### src/rtl/lsu_bus_if.sv
// Data bus between the load/store unit (master) and memory (slave).
// The request phase is req/gnt; the response phase is rvalid, returned for writes too.
interface lsu_bus_if;
    logic        bus_req;
    logic        bus_we;
    logic [31:0] bus_addr;
    logic [3:0]  bus_be;
    logic [31:0] bus_wdata;
    logic        bus_gnt;
    logic        bus_rvalid;
    logic [31:0] bus_rdata;

    modport master (
        output bus_req, bus_we, bus_addr, bus_be, bus_wdata,
        input  bus_gnt, bus_rvalid, bus_rdata
    );

    modport slave (
        input  bus_req, bus_we, bus_addr, bus_be, bus_wdata,
        output bus_gnt, bus_rvalid, bus_rdata
    );
endinterface

### src/rtl/lsu_bus.sv
// Load/store unit: turns one mem_ctrl op into a single req/gnt/rvalid bus access and
// stalls the core until it completes, is rejected as misaligned, or times out.
`ifndef MEM_NONE
`define MEM_NONE   4'd0
`endif
`ifndef MEM_LOAD1
`define MEM_LOAD1  4'd1
`endif
`ifndef MEM_LOAD2
`define MEM_LOAD2  4'd2
`endif
`ifndef MEM_LOAD4
`define MEM_LOAD4  4'd3
`endif
`ifndef MEM_LOAD1U
`define MEM_LOAD1U 4'd4
`endif
`ifndef MEM_LOAD2U
`define MEM_LOAD2U 4'd5
`endif
`ifndef MEM_STORE1
`define MEM_STORE1 4'd6
`endif
`ifndef MEM_STORE2
`define MEM_STORE2 4'd7
`endif
`ifndef MEM_STORE4
`define MEM_STORE4 4'd8
`endif

module lsu_bus #(
    parameter int unsigned TIMEOUT = 256
) (
    input  logic        clk,
    input  logic        rst_n,
    input  logic [3:0]  mem_ctrl,
    input  logic [31:0] addr,
    input  logic [31:0] wdata_i,
    output logic [31:0] rdata_o,
    output logic        stall_o,
    output logic        misalign_o,
    output logic        bus_err_o,
    lsu_bus_if.master   bus
);

    localparam int unsigned CW = (TIMEOUT > 2) ? $clog2(TIMEOUT) : 1;
    localparam logic [CW-1:0] CNT_LAST = CW'(TIMEOUT - 1);

    typedef enum logic [1:0] {
        S_IDLE,
        S_REQ,
        S_WAIT,
        S_DONE
    } state_t;

    state_t        state_q, state_d;
    logic [31:0]   addr_q, addr_d;
    logic [3:0]    be_q, be_d;
    logic          we_q, we_d;
    logic [31:0]   wdata_q, wdata_d;
    logic [1:0]    off_q, off_d;
    logic [3:0]    op_q, op_d;
    logic [CW-1:0] cnt_q, cnt_d;
    logic [31:0]   rdata_q, rdata_d;
    logic          misalign_q, misalign_d;
    logic          bus_err_q, bus_err_d;

    logic          op_valid;
    logic          is_store;
    logic          misaligned;
    logic [1:0]    size;
    logic [3:0]    be_new;
    logic [31:0]   wdata_new;
    logic          req;

    // Shift the addressed lane down to bit 0, then extend according to the latched op.
    function automatic logic [31:0] fmt_load(input logic [3:0] op, input logic [1:0] off,
                                             input logic [31:0] word);
        logic [31:0] sh;
        sh = word >> {off, 3'b000};
        case (op)
            `MEM_LOAD1:  fmt_load = {{24{sh[7]}}, sh[7:0]};
            `MEM_LOAD1U: fmt_load = {24'd0, sh[7:0]};
            `MEM_LOAD2:  fmt_load = {{16{sh[15]}}, sh[15:0]};
            `MEM_LOAD2U: fmt_load = {16'd0, sh[15:0]};
            default:     fmt_load = sh;
        endcase
    endfunction

    assign op_valid = (mem_ctrl != `MEM_NONE);

    // size: 0 = byte, 1 = halfword, 2 = word
    always_comb begin
        is_store  = 1'b0;
        size      = 2'd2;
        be_new    = 4'b1111;
        wdata_new = '0;
        case (mem_ctrl)
            `MEM_LOAD1, `MEM_LOAD1U: size = 2'd0;
            `MEM_LOAD2, `MEM_LOAD2U: size = 2'd1;
            `MEM_STORE1: begin
                size     = 2'd0;
                is_store = 1'b1;
            end
            `MEM_STORE2: begin
                size     = 2'd1;
                is_store = 1'b1;
            end
            `MEM_STORE4: is_store = 1'b1;
            default:     size = 2'd2;
        endcase
        misaligned = ((size == 2'd1) && addr[0]) || ((size == 2'd2) && (addr[1:0] != 2'b00));
        if (is_store) begin
            case (size)
                2'd0: begin
                    be_new    = 4'b0001 << addr[1:0];
                    wdata_new = {4{wdata_i[7:0]}};
                end
                2'd1: begin
                    be_new    = addr[1] ? 4'b1100 : 4'b0011;
                    wdata_new = {2{wdata_i[15:0]}};
                end
                default: wdata_new = wdata_i;
            endcase
        end
    end

    always_comb begin
        state_d    = state_q;
        addr_d     = addr_q;
        be_d       = be_q;
        we_d       = we_q;
        wdata_d    = wdata_q;
        off_d      = off_q;
        op_d       = op_q;
        cnt_d      = '0;
        rdata_d    = rdata_q;
        misalign_d = 1'b0;
        bus_err_d  = 1'b0;
        stall_o    = 1'b0;
        req        = 1'b0;
        case (state_q)
            S_IDLE: begin
                stall_o = op_valid;
                if (op_valid) begin
                    if (misaligned) begin
                        state_d    = S_DONE;
                        misalign_d = 1'b1;
                        rdata_d    = '0;
                    end else begin
                        state_d = S_REQ;
                        addr_d  = {addr[31:2], 2'b00};
                        be_d    = be_new;
                        we_d    = is_store;
                        wdata_d = wdata_new;
                        off_d   = addr[1:0];
                        op_d    = mem_ctrl;
                    end
                end
            end
            S_REQ: begin
                stall_o = 1'b1;
                req     = 1'b1;
                if (bus.bus_gnt) begin
                    if (bus.bus_rvalid) begin
                        state_d = S_DONE;
                        rdata_d = fmt_load(op_q, off_q, bus.bus_rdata);
                    end else begin
                        state_d = S_WAIT;
                    end
                end
            end
            S_WAIT: begin
                stall_o = 1'b1;
                cnt_d   = cnt_q + CW'(1);
                // A response arriving in the last allowed cycle wins over the timeout.
                if (bus.bus_rvalid) begin
                    state_d = S_DONE;
                    rdata_d = fmt_load(op_q, off_q, bus.bus_rdata);
                end else if ((TIMEOUT != 0) && (cnt_q == CNT_LAST)) begin
                    state_d   = S_DONE;
                    bus_err_d = 1'b1;
                    rdata_d   = '0;
                end
            end
            S_DONE: state_d = S_IDLE;
            default: state_d = S_IDLE;
        endcase
    end

    always_ff @(posedge clk or negedge rst_n) begin
        if (!rst_n) begin
            state_q    <= S_IDLE;
            addr_q     <= '0;
            be_q       <= '0;
            we_q       <= 1'b0;
            wdata_q    <= '0;
            off_q      <= '0;
            op_q       <= '0;
            cnt_q      <= '0;
            rdata_q    <= '0;
            misalign_q <= 1'b0;
            bus_err_q  <= 1'b0;
        end else begin
            state_q    <= state_d;
            addr_q     <= addr_d;
            be_q       <= be_d;
            we_q       <= we_d;
            wdata_q    <= wdata_d;
            off_q      <= off_d;
            op_q       <= op_d;
            cnt_q      <= cnt_d;
            rdata_q    <= rdata_d;
            misalign_q <= misalign_d;
            bus_err_q  <= bus_err_d;
        end
    end

    assign bus.bus_req   = req;
    assign bus.bus_we    = we_q;
    assign bus.bus_addr  = addr_q;
    assign bus.bus_be    = be_q;
    assign bus.bus_wdata = wdata_q;
    assign rdata_o       = rdata_q;
    assign misalign_o    = misalign_q;
    assign bus_err_o     = bus_err_q;

endmodule
### src/flat_wrapper.sv
// flat-port wrapper written by rule: the top's interface ports become plain ports
module lsu_bus_flat 
#(
    parameter int unsigned TIMEOUT = 256
)
  (clk, rst_n, mem_ctrl, addr, wdata_i, rdata_o, stall_o, misalign_o, bus_err_o, bus_bus_req, bus_bus_we, bus_bus_addr, bus_bus_be, bus_bus_wdata, bus_bus_gnt, bus_bus_rvalid, bus_bus_rdata);
  lsu_bus_if bus_i ();
  input  logic clk;
  input  logic rst_n;
  input  logic [3:0] mem_ctrl;
  input  logic [31:0] addr;
  input  logic [31:0] wdata_i;
  output logic [31:0] rdata_o;
  output logic stall_o;
  output logic misalign_o;
  output logic bus_err_o;
  output wire logic [$bits(bus_i.bus_req)-1:0] bus_bus_req;
  output wire logic [$bits(bus_i.bus_we)-1:0] bus_bus_we;
  output wire logic [$bits(bus_i.bus_addr)-1:0] bus_bus_addr;
  output wire logic [$bits(bus_i.bus_be)-1:0] bus_bus_be;
  output wire logic [$bits(bus_i.bus_wdata)-1:0] bus_bus_wdata;
  input wire logic [$bits(bus_i.bus_gnt)-1:0] bus_bus_gnt;
  input wire logic [$bits(bus_i.bus_rvalid)-1:0] bus_bus_rvalid;
  input wire logic [$bits(bus_i.bus_rdata)-1:0] bus_bus_rdata;
  assign bus_bus_req = bus_i.bus_req;
  assign bus_bus_we = bus_i.bus_we;
  assign bus_bus_addr = bus_i.bus_addr;
  assign bus_bus_be = bus_i.bus_be;
  assign bus_bus_wdata = bus_i.bus_wdata;
  assign bus_i.bus_gnt = bus_bus_gnt;
  assign bus_i.bus_rvalid = bus_bus_rvalid;
  assign bus_i.bus_rdata = bus_bus_rdata;
  lsu_bus #(.TIMEOUT(TIMEOUT)) u_core (.clk(clk), .rst_n(rst_n), .mem_ctrl(mem_ctrl), .addr(addr), .wdata_i(wdata_i), .rdata_o(rdata_o), .stall_o(stall_o), .misalign_o(misalign_o), .bus_err_o(bus_err_o), .bus(bus_i));
endmodule
### config.mk
export PLATFORM = ihp-sg13g2
export DESIGN_NAME = lsu_bus_flat
export DESIGN_NICKNAME = d
export VERILOG_FILES = /design/src/rtl/lsu_bus_if.sv /design/src/rtl/lsu_bus.sv /design/src/flat_wrapper.sv
export SDC_FILE = /design/constraint.sdc
export NUM_CORES = 1
export LEC_CHECK = 0
export BUFFER_PORTS_ARGS = -buffer_cell sg13g2_buf_2
export CAP_MARGIN = 10
export CORE_UTILIZATION = 48
export CTS_CLUSTER_DIAMETER = 200
export DETAILED_ROUTE_END_ITERATION = 6
export GPL_ROUTABILITY_DRIVEN = 0
export HOLD_SLACK_MARGIN = 0.08
export MAX_ROUTING_LAYER = Metal4
export PLACE_DENSITY = 0.79
export SYNTH_ARGS = -nofsm -noshare
export SYNTH_HDL_FRONTEND = slang
export SYNTH_SLANG_ARGS = --single-unit
### constraint.sdc
create_clock -name clk -period 1.2 [get_ports clk]
set_clock_uncertainty 0.2 [all_clocks]
set_input_delay 0.06 -clock clk [delete_from_list [all_inputs] [get_ports clk]]
set_output_delay 0.06 -clock clk [all_outputs]
set_load 0.03 [all_outputs]
### ihp-sg13g2_excerpts/config.mk
# From ihp-sg13g2/config.mk (excerpt)
# A value set with ?= is a default, which the design's own settings replace.
export DONT_USE_CELLS += \
sg13g2_lgcp_1 \
sg13g2_sighold \
sg13g2_slgcp_1 \
sg13g2_dfrbp_2
export IO_PLACER_V ?= Metal2
export IO_PLACER_H ?= Metal3
export CORE_MARGIN ?= 17.5
export PLACE_DENSITY ?= 0.65
export MIN_ROUTING_LAYER    ?= Metal2
export MAX_ROUTING_LAYER    ?= Metal5
### ihp-sg13g2_excerpts/tech.lef
# From ihp-sg13g2/lef/sg13g2_tech.lef (excerpt)
LAYER Metal2
  TYPE ROUTING ;
  DIRECTION VERTICAL ;
  PITCH 0.48 ;
  WIDTH 0.20 ;
END Metal2
LAYER Metal3
  TYPE ROUTING ;
  DIRECTION HORIZONTAL ;
  PITCH 0.42 ;
  WIDTH 0.20 ;
END Metal3
LAYER Metal4
  TYPE ROUTING ;
  DIRECTION VERTICAL ;
  PITCH 0.48 ;
  WIDTH 0.20 ;
END Metal4
LAYER Metal5
  TYPE ROUTING ;
  DIRECTION HORIZONTAL ;
  PITCH 0.42 ;
  WIDTH 0.20 ;
END Metal5
# From ihp-sg13g2/lef/sg13g2_stdcell.lef (excerpt)
SITE CoreSite
  CLASS CORE ;
  SIZE 0.48 BY 3.78 ;
END CoreSite
### ihp-sg13g2_excerpts/setRC.tcl
# From ihp-sg13g2/setRC.tcl (excerpt)
# Resistance in kohm and capacitance in pF, per um of wire. Final timing uses extracted values instead.
set_layer_rc -layer Metal2 -resistance 2.53519E-03 -capacitance 1.69121E-04
set_layer_rc -layer Metal3 -resistance 1.54329E-03 -capacitance 1.82832E-04
set_layer_rc -layer Metal4 -resistance 6.31424E-04 -capacitance 1.66454E-04
set_layer_rc -layer Metal5 -resistance 6.84051E-04 -capacitance 8.57431E-05
set_wire_rc -signal -resistance 2.07259E-03 -capacitance 1.73072E-04
set_wire_rc -clock -resistance 2.48603E-03 -capacitance 1.44812E-04
### ihp-sg13g2_excerpts/cells.lib
/* Excerpt of the cell library that the flow read, with its values unchanged. Cells: for some kinds
   of gate, the type with the most total area after synthesis of run 1. Some cells of the worst
   setup path after layout of run 1 are included. Some of that path's arcs have their delay table,
   with only the index points near the path's slews and loads. Of an arc's conditions, only those
   that set its delay on the path are kept. Further tables are examples, with their first few index
   points only. Everything else is left out. */
/* ihp-sg13g2/lib/sg13g2_stdcell_typ_1p20V_25C.lib */
library (sg13g2_stdcell_typ_1p20V_25C) {
  delay_model : table_lookup;
  capacitive_load_unit (1,pf);
  leakage_power_unit : "1pW";
  time_unit : "1ns";
  voltage_unit : "1V";
  nom_temperature : 25;
  nom_voltage : 1.2;
  operating_conditions (sg13g2_stdcell_typ_1p20V_25C) {
    process : 1;
    temperature : 25;
    voltage : 1.2;
  }
  lu_table_template (TIMING_DELAY_7x7ds1) {
    variable_1 : input_net_transition;
    variable_2 : total_output_net_capacitance;
  }
  power_lut_template (passive_POWER_7x1ds1) {
    variable_1 : input_transition_time;
  }
  cell (sg13g2_a221oi_1) {
    area : 14.5152;
    pin (Y) {
      direction : "output";
      function : "!((A1*A2)+(B1*B2)+C1)";
      timing () {
        related_pin : "B2";
        timing_sense : negative_unate;
        timing_type : combinational;
        when : "(A1 * !A2 * B1 * !C1)";
        cell_rise (TIMING_DELAY_7x7ds1) {
          index_1 ("0.0186, 0.0966, 0.174, 0.3294");
          index_2 ("0.001, 0.0234, 0.039");
          values ( \
            "0.107336, 0.3069, 0.444153", \
            "0.136267, 0.33759, 0.475176", \
            "0.157489, 0.364341, 0.502094", \
            "0.190059, 0.415989, 0.55627" \
          );
        }
      }
    }
    pin (A1) {
      direction : "input";
      capacitance : 0.00296655;
    }
    pin (A2) {
      direction : "input";
      capacitance : 0.00300247;
    }
    pin (B1) {
      direction : "input";
      capacitance : 0.00292453;
    }
    pin (B2) {
      direction : "input";
      capacitance : 0.00302059;
    }
    pin (C1) {
      direction : "input";
      capacitance : 0.0028559;
    }
  }
  cell (sg13g2_and4_2) {
    area : 16.3296;
    pin (X) {
      direction : "output";
      function : "(A*B*C*D)";
      timing () {
        related_pin : "C";
        timing_sense : positive_unate;
        timing_type : combinational;
        cell_rise (TIMING_DELAY_7x7ds1) {
          index_1 ("0.0186, 0.0966, 0.174");
          index_2 ("0.001, 0.0468, 0.078");
          values ( \
            "0.164102, 0.26281, 0.310518", \
            "0.193103, 0.292539, 0.340481", \
            "0.216531, 0.317117, 0.364783" \
          );
        }
      }
    }
    pin (A) {
      direction : "input";
      capacitance : 0.00237367;
    }
    pin (B) {
      direction : "input";
      capacitance : 0.00249258;
    }
    pin (C) {
      direction : "input";
      capacitance : 0.00249039;
    }
    pin (D) {
      direction : "input";
      capacitance : 0.0024971;
    }
  }
  cell (sg13g2_buf_8) {
    area : 23.5872;
    cell_leakage_power : 692.69;
    pin (X) {
      direction : "output";
      function : "A";
      timing () {
        related_pin : "A";
        timing_sense : positive_unate;
        timing_type : combinational;
        cell_fall (TIMING_DELAY_7x7ds1) {
          index_1 ("0.0186, 0.0966");
          index_2 ("0.001, 0.1872");
          values ( \
            "0.0630408, 0.128584", \
            "0.100198, 0.166951" \
          );
        }
      }
    }
    pin (A) {
      direction : "input";
      capacitance : 0.00856578;
    }
  }
  cell (sg13g2_dfrbpq_1) {
    area : 48.9888;
    cell_leakage_power : 510.516;
    pin (Q) {
      direction : "output";
      function : "IQ";
    }
    pin (CLK) {
      direction : "input";
      capacitance : 0.00276968;
      internal_power () {
        rise_power (passive_POWER_7x1ds1) {
          index_1 ("0.0186, 0.0966, 0.174");
          values ( \
            "0.0110468, 0.0106605, 0.0106869" \
          );
        }
      }
    }
    pin (D) {
      direction : "input";
      capacitance : 0.00141962;
    }
    pin (RESET_B) {
      direction : "input";
      capacitance : 0.00508666;
    }
    ff (IQ,IQN) {
      clear : "RESET_B'";
      clocked_on : "CLK";
      next_state : "D";
    }
  }
  cell (sg13g2_dfrbpq_2) {
    area : 50.8032;
    pin (Q) {
      direction : "output";
      function : "IQ";
      timing () {
        related_pin : "CLK";
        timing_sense : non_unate;
        timing_type : rising_edge;
        cell_rise (TIMING_DELAY_7x7ds1) {
          index_1 ("0.0186, 0.0966, 0.174");
          index_2 ("0.001, 0.0468, 0.078");
          values ( \
            "0.167479, 0.239245, 0.282804", \
            "0.205028, 0.276785, 0.320311", \
            "0.230715, 0.302456, 0.345941" \
          );
        }
      }
    }
    pin (CLK) {
      direction : "input";
      capacitance : 0.00277906;
    }
    pin (D) {
      direction : "input";
      capacitance : 0.00142328;
    }
    pin (RESET_B) {
      direction : "input";
      capacitance : 0.00513072;
    }
    ff (IQ,IQN) {
      clear : "RESET_B'";
      clocked_on : "CLK";
      next_state : "D";
    }
  }
  cell (sg13g2_mux2_1) {
    area : 18.144;
    cell_leakage_power : 246.339;
    pin (X) {
      direction : "output";
      function : "(!S*A0)+(S*A1)";
      timing () {
        related_pin : "S";
        timing_sense : negative_unate;
        timing_type : combinational;
        when : "(A0 * !A1)";
        cell_rise (TIMING_DELAY_7x7ds1) {
          index_1 ("0.0186, 0.0966, 0.174");
          index_2 ("0.001, 0.0234, 0.039");
          values ( \
            "0.115562, 0.184804, 0.228487", \
            "0.148863, 0.218209, 0.261906", \
            "0.169573, 0.238893, 0.282511" \
          );
        }
      }
    }
    pin (A0) {
      direction : "input";
      capacitance : 0.00278055;
    }
    pin (A1) {
      direction : "input";
      capacitance : 0.00288461;
    }
    pin (S) {
      direction : "input";
      capacitance : 0.00505031;
    }
  }
  cell (sg13g2_nand3_1) {
    area : 9.072;
    cell_leakage_power : 87.1848;
    pin (Y) {
      direction : "output";
      function : "!(A*B*C)";
    }
    pin (A) {
      direction : "input";
      capacitance : 0.00287977;
    }
    pin (B) {
      direction : "input";
      capacitance : 0.00300949;
    }
    pin (C) {
      direction : "input";
      capacitance : 0.00297917;
    }
  }
  cell (sg13g2_nand4_1) {
    area : 10.8864;
    pin (Y) {
      direction : "output";
      function : "!(A*B*C*D)";
      timing () {
        related_pin : "A";
        timing_sense : negative_unate;
        timing_type : combinational;
        cell_fall (TIMING_DELAY_7x7ds1) {
          index_1 ("0.0186, 0.0966, 0.174");
          index_2 ("0.001, 0.0234");
          values ( \
            "0.0571422, 0.23621", \
            "0.0832838, 0.269501", \
            "0.101703, 0.302745" \
          );
        }
      }
    }
    pin (A) {
      direction : "input";
      capacitance : 0.00287103;
    }
    pin (B) {
      direction : "input";
      capacitance : 0.00301034;
    }
    pin (C) {
      direction : "input";
      capacitance : 0.00302907;
    }
    pin (D) {
      direction : "input";
      capacitance : 0.00299934;
    }
  }
  cell (sg13g2_o21ai_1) {
    area : 9.072;
    cell_leakage_power : 126.64;
    pin (Y) {
      direction : "output";
      function : "!((A1+A2)*B1)";
    }
    pin (A1) {
      direction : "input";
      capacitance : 0.00337155;
    }
    pin (A2) {
      direction : "input";
      capacitance : 0.0033406;
    }
    pin (B1) {
      direction : "input";
      capacitance : 0.00320963;
    }
  }
}
### Use of the excerpt's cells after synthesis of run 1

Instances and area:

| library cell | number | area of all instances (sq um) |
|---|---|---|
| dfrbpq_1 | 117 | 5,731.7 |
| mux2_1 | 95 | 1,723.7 |
| o21ai_1 | 66 | 598.8 |
| nand3_1 | 49 | 444.5 |
| buf_8 | 12 | 283.0 |
| a221oi_1 | 17 | 246.8 |
| nand4_1 | 9 | 98.0 |
| and4_2 | 1 | 16.3 |
| other types (29) | 198 | 2,040.9 |
| all cells | 564 | 11,183.6 |

### Slew, load and delay along the final worst setup path of run 1

With extracted wires. A load is pins plus wire; the timer also models wire resistance, so a delay can differ from the table's value at that load.

| launch | value |
|---|---|
| kind | register to register |
| launch clock arrival | 0.3648 ns |

Arcs:

| library cell | timing arc | edge in and out | wire delay to the input (ns) | input transition (ns) | output load (pF) | arc delay (ns) | arrival at the output (ns) |
|---|---|---|---|---|---|---|---|
| dfrbpq_2 | CLK -> Q | rise -> rise | 0.0000 | 0.0248 | 0.0080 | 0.1814 | 0.5462 |
| and4_2 | C -> X | rise -> rise | 0.0001 | 0.0313 | 0.0083 | 0.1845 | 0.7308 |
| nand4_1 | A -> Y | rise -> fall | 0.0001 | 0.0512 | 0.0078 | 0.1233 | 0.8542 |
| a221oi_1 | B2 -> Y | fall -> rise | 0.0001 | 0.1207 | 0.0148 | 0.2674 | 1.1217 |
| nand2b_2 | B -> Y | rise -> fall | 0.0002 | 0.2446 | 0.0106 | 0.1020 | 1.2240 |
| buf_8 | A -> X | fall -> fall | 0.0001 | 0.0762 | 0.0743 | 0.1152 | 1.3393 |
| buf_8 | A -> X | fall -> fall | 0.0023 | 0.0440 | 0.0294 | 0.0852 | 1.4269 |
| mux2_1 | S -> X | fall -> rise | 0.0001 | 0.0267 | 0.0110 | 0.1498 | 1.5767 |

| at the end point | value |
|---|---|
| data arrival time | 1.5769 ns |
| required time | 1.2397 ns |
| slack | -0.3372 ns |

==> results of run 1 <==
-- through the flow --
stage | setup slack, ps | hold slack, ps
floorplan | -161 | -79.3
global placement | -176 | 18.6
global route | -387 | -52.0
detailed placement | -358 | 22.8
CTS | -284 | -363
finish | -337 | -64.9
-- registers in the layout, indices dropped and copies added (netlist names) --
| name | flops |
|---|---|
| u_core.bus.bus_wdata | 32 |
| u_core.off_q | 2 |
| u_core.rdata_o | 32 |
| u_core.bus.bus_be | 4 |
| u_core.misalign_o | 1 |
| u_core.bus.bus_addr | 30 |
| u_core.bus.bus_we | 1 |
| u_core.bus_err_o | 1 |
| u_core.cnt_q | 8 |
| u_core.op_q | 4 |
| u_core.state_q | 2 |
-- power by group --
group / total (mW) / switching, mW / internal (mW)
logic: 7.84 / 3.89 / 3.96
clock network: 5.52 / 1.55 / 3.97
registers: 7.95 / 0.623 / 7.33
-- layout by cell type, fill, tap and decap left out, types with 4 or more instances in the layout --
master,n
buf_4,11
a21oi_2,4
dfrbpq_2,4
nor2_1,23
xnor2_1,5
buf_2,231
a221oi_1,17
and2_1,8
dlygate4sd3_1,135
nor3_1,8
nand2b_1,6
nand4_1,9
mux2_1,95
nand3_1,49
o21ai_1,66
dfrbpq_1,113
buf_8,57
inv_1,32
nor2b_1,20
a21oi_1,20
buf_1,109
a22oi_1,9
buf_16,31
-- worst paths after layout --
path,from,to,slack [ps],cells past startpoint
min in group asynchronous,rst_n,u_core.bus.bus_addr[6],150,2
worst max register to register,u_core.cnt_q[2],u_core.rdata_o[15],-340,7
worst min-delay path,mem_ctrl[2],u_core.misalign_o,-60,6
max in group asynchronous,rst_n,u_core.bus.bus_addr[22],270,4
worst min register to register,u_core.bus.bus_be[3],u_core.bus.bus_be[3],90,2
worst max-delay path,u_core.cnt_q[2],u_core.rdata_o[15],-340,7
-- cell type report --
| cell class | instances | share of cell area [%] |
|---|---|---|
| repair buffers | 525 | 35.2 |
| tie cells | 2 | 0.0787 |
| clock buffers | 49 | 8.16 |
| flip-flops and latches | 117 | 31.1 |
| inverters | 23 | 0.718 |
| clock inverters | 11 | 0.325 |
| multi-input cells | 370 | 24.4 |
-- worst min-delay path: stages --
cell	delay, ps
buf_2	100
inv_4	40
mux2_1	120
o21ai_1	70
nand2b_1	40
nor4_1	40
-- metal layers --
metal / global-route usage [%] / vias up
Metal1: - / 3180
Metal5: - / -
Metal4: 0.983 / 0
Metal2: 36.4 / 3154
Metal3: 17.2 / 323
-- what timing repair did --
item / in CTS / in global routing
gates resized for setup: 52 / 25
endpoints found under the hold margin: 209 / 9
setup endpoints to repair: 107 / 111
hold buffers: 133 / 4
pin swaps: 26 / 11
setup buffers: 29 / 16
cloned: 0 / 0
-- logic make-up after synthesis --
family	after synthesis
compound gates	119
xor+xnor	8
buf+inv	76
flops	117
mux	96
other cells	1
simple gates	147
==> metrics.log, run 1 <==
[metrics] y dimension of the die: 188 um
[metrics] Setup violations, final: 111
[metrics] Pre-antenna DRT Iters: 5
[metrics] simple-gate area share of the yosys netlist: 12.1%
[metrics] most frequent cell after synthesis: dfrbpq_1
[metrics] filler cell count in the final layout: 799
[metrics] Top Family by Delay on Critical Path: simple AND/OR/NAND/NOR gates
[metrics] WS Path Type: reg2reg
[metrics] area of the multi-input gates: 4490 um2
[metrics] RSZ-0062 raised after global routing: true
[metrics] critical path's largest stage delay: 270 ps
[metrics] count of state elements after synthesis: 117
[metrics] clock tree buffer depth: 3
[metrics] Residual DRC: 0
[metrics] Max-slew headroom: 86.2%
[metrics] clock latency of the later-clocked register in the worst-skew pair: 360 ps
[metrics] share of synthesized area occupied by flip-flops and latches: 51.3%
[metrics] number of global-route vias before repair: 6,609
[metrics] Sinks on Clock Net: 117
[metrics] pin count of the biggest net entering global routing: 17
[metrics] relative area change from synthesis to final layout: 64.9%
[metrics] residual overflow from global routing: 0
[metrics] failing checks: hold timing, fanout limit, setup timing
[metrics] Post-Route Hold Slack: -64.9 ps
[metrics] length of routed Metal4 wiring: 2.18 mm
[metrics] mean instance size in the synthesized netlist: 19.8 um2
[metrics] num ports: 209
[metrics] antenna viol nets, final: 0
[metrics] power after layout: 21.3 mW
[metrics] first-pass GRT wire length: 51.8 mm
[metrics] data arrival time of the critical path: 1580 ps
[metrics] top-area cell type share of the netlist area: 51.3%
[metrics] series of cell instances along the critical path: and4_2 -> nand4_1 -> a221oi_1 -> nand2b_2 -> buf_8 -> buf_8 -> mux2_1
[metrics] final core occ: 80.2%
[metrics] Metal2 layer wirelength in the final routing: 19.8 mm
[metrics] overall die area: 35,200 um2
[metrics] Die Span X: 188 um
[metrics] antenna violations before repair: 0
[metrics] period utilisation layout: 128%
[metrics] library cell occupying the most area in the post-synthesis netlist: dfrbpq_1
[metrics] pins over their fanout limit: 1
[metrics] IR drop worst, VDD: 13.1 mV
[metrics] Post-Route Setup TNS: -25,610 ps
[metrics] clk root buf: buf_8
[metrics] top post-synthesis cells by count: 117 x dfrbpq_1, 95 x mux2_1, 66 x o21ai_1
[metrics] Final Critical Period: 1540 ps
[metrics] post-synthesis share of cell area spent on xor and xnor gates: 1.04%
[metrics] vias post-DR: 6,657
[metrics] TritonCTS clock tree: done
[metrics] class of the most critical hold timing path: in2reg
[metrics] number of standard cells in the layout, taps in and fillers out: 1,097
[metrics] Area contributors post-synth: dfrbpq_1 51%, mux2_1 15%, o21ai_1 5.4%, nand3_1 4.0%, buf_8 2.5%
[metrics] required time of the worst setup path: 1240 ps
[metrics] Critical Path Fanout Max: 7
[metrics] share of the synthesized area in compound gates (AO/OA/AOI/OAI): 10.9%
[metrics] cell type with the highest occurrence count on the critical path: buf_8
[metrics] WP buf/inv: 2
[metrics] Routed Metal3 length: 13.3 mm
[metrics] slew at the pin closest to its max-slew limit: 345 ps
[metrics] count of mapped cells out of synthesis: 564
[metrics] FP Rows: 40
[metrics] H-Tree Level Count: 5
[metrics] area of the mapped netlist: 11,200 um2
[metrics] diode insertion count for antenna repair: 0
[metrics] Finished Cell Area: 18,400 um2
[metrics] TAP cells: 0
[metrics] final HPWL from detailed placement: 22.5 mm
[metrics] area of the placeable core: 23,000 um2
[metrics] count of endpoints failing hold in the final timing report: 1
[metrics] LEAKAGE: 504 nW
[metrics] clock edge transition at the registers on the reported setup and hold paths: 20 ps
[metrics] count of buffers from port buffering: 206
[metrics] combined flip-flop and latch cell area: 5740 um2
[metrics] via-per-instance ratio: 6.07
[metrics] endpoint kind of the worst setup timing path: flop
[metrics] average wire per standard cell: 32.2 um
[metrics] number of placed instances with taps included: 876
[metrics] fraction of final layout cells sized beyond drive strength 1: 32.2%
[metrics] Top FF cell, synth: dfrbpq_1
[metrics] outcome: finished, violations left
[metrics] TritonCTS buffer count: 49
[metrics] GRT Overall Usage: 18.1%
[metrics] post-synth cell types: 37
[metrics] crit path launch type: flop
[metrics] main combinational cell family by area after synthesis: multiplexers
[metrics] Starting Density: 48.6%
[metrics] number of slew-limit violations in the final report: 0
[metrics] warnings from Yosys: 1
[metrics] uppermost routed layer: Metal4
[metrics] instance area at placement: 13,800 um2
[metrics] cell area power density: 1160 nW/um2
[metrics] count of maximum capacitance violations: 0
[metrics] Fmax: 651 MHz
[metrics] smallest setup slack after layout: -337 ps
[metrics] slowest stage cell on the critical path: a221oi_1
[metrics] multiplexer fraction of the synthesized cell area: 15.8%
[metrics] total routed wirelength: 35.3 mm
[metrics] number of nets in the final layout: 1,192
[metrics] initial drt markers: 698
No activity file was read; power rests on OpenSTA's default activity.
==> run 2, diff against run 1 <==
RECOVER_POWER = 25   (was not set)
==> metrics.log, run 2 (synthesized netlist as in run 1, its figures left out) <==
[metrics] GRT Overall Usage: 18.1% (unchanged)
[metrics] fraction of final layout cells sized beyond drive strength 1: 31.4% (was 32.2%)
[metrics] slew at the pin closest to its max-slew limit: 343 ps (was 345 ps)
[metrics] num ports: 209 (unchanged)
[metrics] launch point of the critical path: u_core.cnt_q[2] (unchanged)
[metrics] count of buffers from port buffering: 206 (unchanged)
[metrics] Finished Cell Area: 18,400 um2 (about the same)
[metrics] number of slew-limit violations in the final report: 0 (unchanged)
[metrics] Critical Path Fanout Max: 7 (unchanged)
[metrics] number of nets in the final layout: 1,192 (unchanged)
[metrics] clock edge transition at the registers on the reported setup and hold paths: 30 ps (was 20 ps)
[metrics] failing checks: hold timing, fanout limit, setup timing (unchanged)
[metrics] Setup violations, final: 111 (unchanged)
[metrics] Final Critical Period: 1540 ps (about the same)
[metrics] Starting Density: 48.6% (unchanged)
[metrics] RSZ-0062 raised after global routing: true (unchanged)
[metrics] via-per-instance ratio: 6.10 (was 6.07)
[metrics] relative area change from synthesis to final layout: 64.3% (was 64.9%)
[metrics] instance area at placement: 13,800 um2 (unchanged)
[metrics] smallest setup slack after layout: -341 ps (was -337 ps)
[metrics] Max-slew headroom: 86.3% (was 86.2%)
[metrics] FP Rows: 40 (unchanged)
[metrics] combinational share of power: 36.8% (about the same)
[metrics] most common cell after layout, fill and taps aside: buf_2 (unchanged)
[metrics] number of standard cells in the layout, taps in and fillers out: 1,097 (unchanged)
[metrics] H-Tree Level Count: 5 (unchanged)
[metrics] register share of total power: 37.3% (about the same)
[metrics] series of cell instances along the critical path: and4_2 -> nand4_1 -> a221oi_1 -> nand2b_2 -> buf_8 -> buf_8 -> mux2_1 (unchanged)
[metrics] pins over their fanout limit: 1 (unchanged)
[metrics] clock latency of the later-clocked register in the worst-skew pair: 360 ps (about the same)
[metrics] logic depth of the worst register-to-register path: 7 (unchanged)
[metrics] first-pass GRT wire length: 51.8 mm (unchanged)
[metrics] crit path launch type: flop (unchanged)
[metrics] net switching fraction of the power: 28.5% (was 28.4%)
[metrics] antenna violations before repair: 0 (unchanged)
[metrics] IR drop worst, VDD: 13.1 mV (about the same)
[metrics] clock share of power: 25.9% (about the same)
[metrics] Fmax: 649 MHz (was 651 MHz)
[metrics] TritonCTS buffer count: 49 (unchanged)
[metrics] residual overflow from global routing: 0 (unchanged)
[metrics] y dimension of the die: 188 um (unchanged)
[metrics] overall die area: 35,200 um2 (unchanged)
[metrics] reg2reg setup slack: -340 ps (about the same)
[metrics] reg-to-reg critical path endpoint: u_core.rdata_o[15] (unchanged)
[metrics] required time of the worst setup path: 1240 ps (about the same)
[metrics] Pre-antenna DRT Iters: 5 (unchanged)
[metrics] data arrival time of the critical path: 1580 ps (about the same)
[metrics] cell area power density: 1160 nW/um2 (about the same)
[metrics] power after layout: 21.3 mW (about the same)
[metrics] clock tree buffer depth: 3 (unchanged)
[metrics] capture endpoint of the worst hold path: u_core.misalign_o (unchanged)
[metrics] final HPWL from detailed placement: 22.5 mm (unchanged)
[metrics] vias post-DR: 6,687 (was 6,657)
[metrics] filler cell count in the final layout: 806 (was 799)
[metrics] class of the most critical hold timing path: in2reg (unchanged)
[metrics] pin count of the biggest net entering global routing: 17 (unchanged)
[metrics] total routed wirelength: 35.2 mm (was 35.3 mm)
[metrics] clk root buf: buf_8 (unchanged)
[metrics] origin of the worst min-delay path: mem_ctrl[2] (unchanged)
[metrics] Residual DRC: 0 (unchanged)
[metrics] Post-Route Hold Slack: -67.2 ps (was -64.9 ps)
[metrics] final core occ: 79.9% (was 80.2%)
[metrics] Sinks on Clock Net: 117 (unchanged)
[metrics] number of placed instances with taps included: 876 (unchanged)
[metrics] critical path's largest stage delay: 270 ps (about the same)
[metrics] Top Family by Delay on Critical Path: simple AND/OR/NAND/NOR gates (unchanged)
[metrics] WS Path Type: reg2reg (unchanged)
[metrics] cell type with the highest occurrence count on the critical path: buf_8 (unchanged)
[metrics] TritonCTS clock tree: done (unchanged)
[metrics] switching power total: 6.07 mW (was 6.05 mW)
[metrics] TAP cells: 0 (unchanged)
[metrics] initial drt markers: 691 (was 698)
[metrics] total internal power: 15.2 mW (was 15.3 mW)
[metrics] Die Span X: 188 um (unchanged)
[metrics] area of the placeable core: 23,000 um2 (unchanged)
[metrics] number of global-route vias before repair: 6,609 (unchanged)
[metrics] commonest cells after routing, fill and taps aside: 227 x buf_2, 135 x dlygate4sd3_1, 117 x buf_1 (was 231 x buf_2, 135 x dlygate4sd3_1, 113 x dfrbpq_1)
[metrics] WP buf/inv: 2 (unchanged)
[metrics] period utilisation layout: 128% (about the same)
[metrics] outcome: finished, violations left (unchanged)
[metrics] average wire per standard cell: 32.1 um (was 32.2 um)
[metrics] slowest stage cell on the critical path: a221oi_1 (unchanged)
[metrics] count of endpoints failing hold in the final timing report: 1 (unchanged)
[metrics] antenna viol nets, final: 0 (unchanged)
[metrics] LEAKAGE: 505 nW (was 504 nW)
[metrics] Hold Path Depth: 6 (unchanged)
[metrics] endpoint kind of the worst setup timing path: flop (unchanged)
[metrics] diode insertion count for antenna repair: 0 (unchanged)
[metrics] Crit Reg-Reg Startpoint: u_core.cnt_q[2] (unchanged)
[metrics] count of maximum capacitance violations: 0 (unchanged)
## run 2: cell type report
class	instances	area, um2	area share, %
clock buffers	49	1500	8.18
multi-input cells	370	4490	24.5
repair buffers	525	6430	35.0
inverters	23	132	0.721
clock inverters	11	59.9	0.326
flip-flops and latches	117	5740	31.2
tie cells	2	14.5	0.0790
## run 2: metal layers
layer   GRT usage, %  vias up  wire length (um)
Metal1             -     3182                 -
Metal2          36.4     3188             19800
Metal3          17.2      317             13300
Metal4         0.983        0              2120
Metal5             -        -                 0
## run 2: power by group through the flow
stage	Combinational [mW]	Clock [mW]	Sequential, mW
after floorplan	3.63	0	8.92
after global placement	6.49	0	7.89
after detailed placement	6.68	0	7.93
after CTS	7.42	5.53	7.93
after global routing	8.27	5.77	8.07
final	7.84	5.52	7.95
## run 2: tightest hold or removal path, cell delays in order
cell      delay (ps)
buf_2            100
inv_4             40
mux2_1           120
o21ai_1           70
nand2b_1          40
nor4_1            40
## run 2: metrics by stage
step | TNS [ps] | worst slack [ps]
4_1_cts | -18250 | -284
2_1_floorplan | -5320 | -161
6_report | -25610 | -341
3_3_place_gp | -13250 | -176
3_5_place_dp | -21690 | -358
5_1_grt | -31740 | -387
## run 2: how the worst max path moves through the flow
stage          slack [ps]  cells past startpoint              endpoint
6_report             -340                      7    u_core.rdata_o[15]
5_1_grt              -390                      7    u_core.rdata_o[15]
3_5_place_dp         -360                     10  u_core.bus.bus_be[2]
4_1_cts              -280                      7    u_core.rdata_o[10]
3_3_place_gp         -180                      7    u_core.rdata_o[16]
2_1_floorplan        -160                      7    u_core.rdata_o[10]
## run 2: repair_timing
item	4_1_cts	5_1_grt
hold buffers	133	4
hold endpoints to repair	209	9
endpoints found under the setup margin	107	111
resized for setup	52	25
setup buffers	29	16
pin swaps	26	11
==> run 3, diff against run 2 <==
CORE_UTILIZATION = 53   (was 48)
PLACE_DENSITY = 0.83   (was 0.79)
clock period = 1.5 ns   (was 1.2 ns; I/O delays follow)
==> metrics.log, run 3 (synthesized netlist as in run 1, its figures left out) <==
[metrics] count of buffers from port buffering: 206 (unchanged)
[metrics] area of the multi-input gates: 4470 um2 (was 4490 um2)
[metrics] reg2reg setup slack: -20 ps (was -340 ps)
[metrics] Metal2 layer wirelength in the final routing: 18.4 mm (was 19.8 mm)
[metrics] number of global-route vias before repair: 6,400 (was 6,609)
[metrics] Pre-antenna DRT Iters: 4 (was 5)
[metrics] Setup violations, final: 5 (was 111)
[metrics] number of nets in the final layout: 1,129 (was 1,192)
[metrics] diode insertion count for antenna repair: 0 (unchanged)
[metrics] failing checks: fanout limit, setup timing (was hold timing, fanout limit, setup timing)
[metrics] LEAKAGE: 430 nW (was 505 nW)
[metrics] first-pass GRT wire length: 49.9 mm (was 51.8 mm)
[metrics] crit path launch type: flop (unchanged)
[metrics] count of maximum capacitance violations: 0 (unchanged)
[metrics] power after layout: 16.3 mW (was 21.3 mW)
[metrics] RSZ-0062 raised after global routing: true (unchanged)
[metrics] Routed Metal3 length: 12.9 mm (was 13.3 mm)
[metrics] smallest setup slack after layout: -15.1 ps (was -341 ps)
[metrics] placement-stage worst setup slack: -180 ps (was -358 ps)
[metrics] Critical Path Fanout Max: 8 (was 7)
[metrics] clock tree buffer depth: 3 (unchanged)
[metrics] via-per-instance ratio: 6.39 (was 6.10)
[metrics] antenna violations before repair: 0 (unchanged)
[metrics] Crit Reg-Reg Startpoint: u_core.cnt_q[2] (unchanged)
[metrics] WS Path Type: reg2reg (unchanged)
[metrics] H-Tree Level Count: 5 (unchanged)
[metrics] FP Rows: 38 (was 40)
[metrics] origin of the worst min-delay path: addr[14] (was mem_ctrl[2])
[metrics] most common cell after layout, fill and taps aside: buf_2 (unchanged)
[metrics] Fmax: 660 MHz (was 649 MHz)
[metrics] Sinks on Clock Net: 117 (unchanged)
[metrics] area of the placeable core: 20,800 um2 (was 23,000 um2)
[metrics] TritonCTS clock tree: done (unchanged)
[metrics] fraction of final layout cells sized beyond drive strength 1: 27.9% (was 31.4%)
[metrics] endpoint kind of the worst setup timing path: flop (unchanged)
[metrics] antenna viol nets, final: 0 (unchanged)
[metrics] Final Critical Period: 1520 ps (was 1540 ps)
[metrics] pin count of the biggest net entering global routing: 17 (unchanged)
[metrics] commonest cells after routing, fill and taps aside: 205 x buf_2, 152 x dlygate4sd3_1, 113 x dfrbpq_1 (was 227 x buf_2, 135 x dlygate4sd3_1, 117 x buf_1)
[metrics] overall die area: 32,500 um2 (was 35,200 um2)
[metrics] critical path's largest stage delay: 210 ps (was 270 ps)
[metrics] average wire per standard cell: 33.2 um (was 32.1 um)
[metrics] class of the most critical hold timing path: in2reg (unchanged)
[metrics] required time of the worst setup path: 1540 ps (was 1240 ps)
[metrics] number of slew-limit violations in the final report: 0 (unchanged)
[metrics] slowest stage cell on the critical path: a221oi_1 (unchanged)
[metrics] slew at the pin closest to its max-slew limit: 398 ps (was 343 ps)
[metrics] period utilisation layout: 101% (was 128%)
[metrics] clock latency of the later-clocked register in the worst-skew pair: 360 ps (about the same)
[metrics] relative area change from synthesis to final layout: 54.0% (was 64.3%)
[metrics] Starting Density: 53.7% (was 48.6%)
[metrics] clock edge transition at the registers on the reported setup and hold paths: 20 ps (was 30 ps)
[metrics] y dimension of the die: 180 um (was 188 um)
[metrics] TAP cells: 0 (unchanged)
[metrics] cell area power density: 949 nW/um2 (was 1160 nW/um2)
[metrics] IR drop worst, VDD: 16.7 mV (was 13.1 mV)
[metrics] num ports: 209 (unchanged)
[metrics] total routed wirelength: 34.3 mm (was 35.2 mm)
[metrics] data arrival time of the critical path: 1550 ps (was 1580 ps)
[metrics] cell type with the highest occurrence count on the critical path: buf_16 (was buf_8)
[metrics] Max-slew headroom: 84.1% (was 86.3%)
[metrics] GRT Overall Usage: 18.9% (was 18.1%)
[metrics] Die Span X: 180 um (was 188 um)
[metrics] vias post-DR: 6,608 (was 6,687)
[metrics] Residual DRC: 0 (unchanged)
[metrics] length of routed Metal4 wiring: 3.00 mm (was 2.12 mm)
[metrics] pins over their fanout limit: 1 (unchanged)
[metrics] clk root buf: buf_8 (unchanged)
[metrics] TritonCTS buffer count: 49 (unchanged)
[metrics] final HPWL from detailed placement: 21.0 mm (was 22.5 mm)
[metrics] count of endpoints failing hold in the final timing report: 0 (was 1)
[metrics] initial drt markers: 474 (was 691)
[metrics] filler cell count in the final layout: 652 (was 806)
[metrics] series of cell instances along the critical path: and4_2 -> nand4_1 -> a221oi_1 -> nand2b_2 -> buf_8 -> buf_16 -> buf_16 -> mux2_1 (was and4_2 -> nand4_1 -> a221oi_1 -> nand2b_2 -> buf_8 -> buf_8 -> mux2_1)
[metrics] combined flip-flop and latch cell area: 5740 um2 (unchanged)
[metrics] residual overflow from global routing: 0 (unchanged)
[metrics] launch point of the critical path: u_core.cnt_q[2] (unchanged)
[metrics] outcome: finished, violations left (unchanged)
[run 3: worst paths after layout]
| check | end | cells past startpoint |
|---|---|---|
| max in group asynchronous | u_core.rdata_o[11] | 4 |
| max reg2reg | u_core.rdata_o[20] | 8 |
| max | u_core.rdata_o[20] | 8 |
| min | u_core.bus.bus_addr[14] | 3 |
| min reg2reg | u_core.bus.bus_be[2] | 2 |
| min in group asynchronous | u_core.off_q[1] | 2 |
[run 3: final cells by class]
| type | count | area share, % |
|---|---|---|
| clock buffers | 49 | 8.73 |
| clock inverters | 11 | 0.348 |
| inverters | 23 | 0.748 |
| multi-input cells | 370 | 26.0 |
| flip-flops and latches | 117 | 33.3 |
| tie cells | 2 | 0.0843 |
| repair buffers | 462 | 30.8 |
[run 3: report_power, final]
part	internal (mW)	total [mW]	switching [mW]
combinational	2.60	5.54	2.94
sequential	5.86	6.37	0.513
clock	3.18	4.43	1.25
total	11.6	16.3	4.70
[run 3: timing repair]
action,in CTS,in global routing
endpoints found under the hold margin,136,3
hold buffers,151,1
pin swaps,3,7
endpoints found under the setup margin,23,94
setup buffers,4,6
gates resized for setup,6,33
[run 3: metrics by stage]
step	hold slack [ps]	cells	utilization, %	setup TNS (ps)	instance area, um2
after floorplan	-64.3	565	-	0	11200
after detailed placement	47.4	813	62.5	-2110	13000
after global routing	87.0	1034	82.7	-1630	17200
after global placement	34.2	812	62.4	0	13000
final	92.3	1034	82.7	-35.1	17200
after CTS	81.0	1028	82.2	0	17100
[run 3: worst max-delay path, delay by kind of cell, from the launching register on]
family                 cells  cell delay (ps)
and+or+nand+nor            3              400
muxes                      1              150
buffers and inverters      3              240
AOI/OAI and AO/OA          1              210
DFF                        1              180
[run 3: metal layers]
layer   track usage (%)  part of all wire (%)
Metal2             37.0                    54
Metal3             17.7                    38
Metal4             2.24                   8.7
Metal5                -                     0
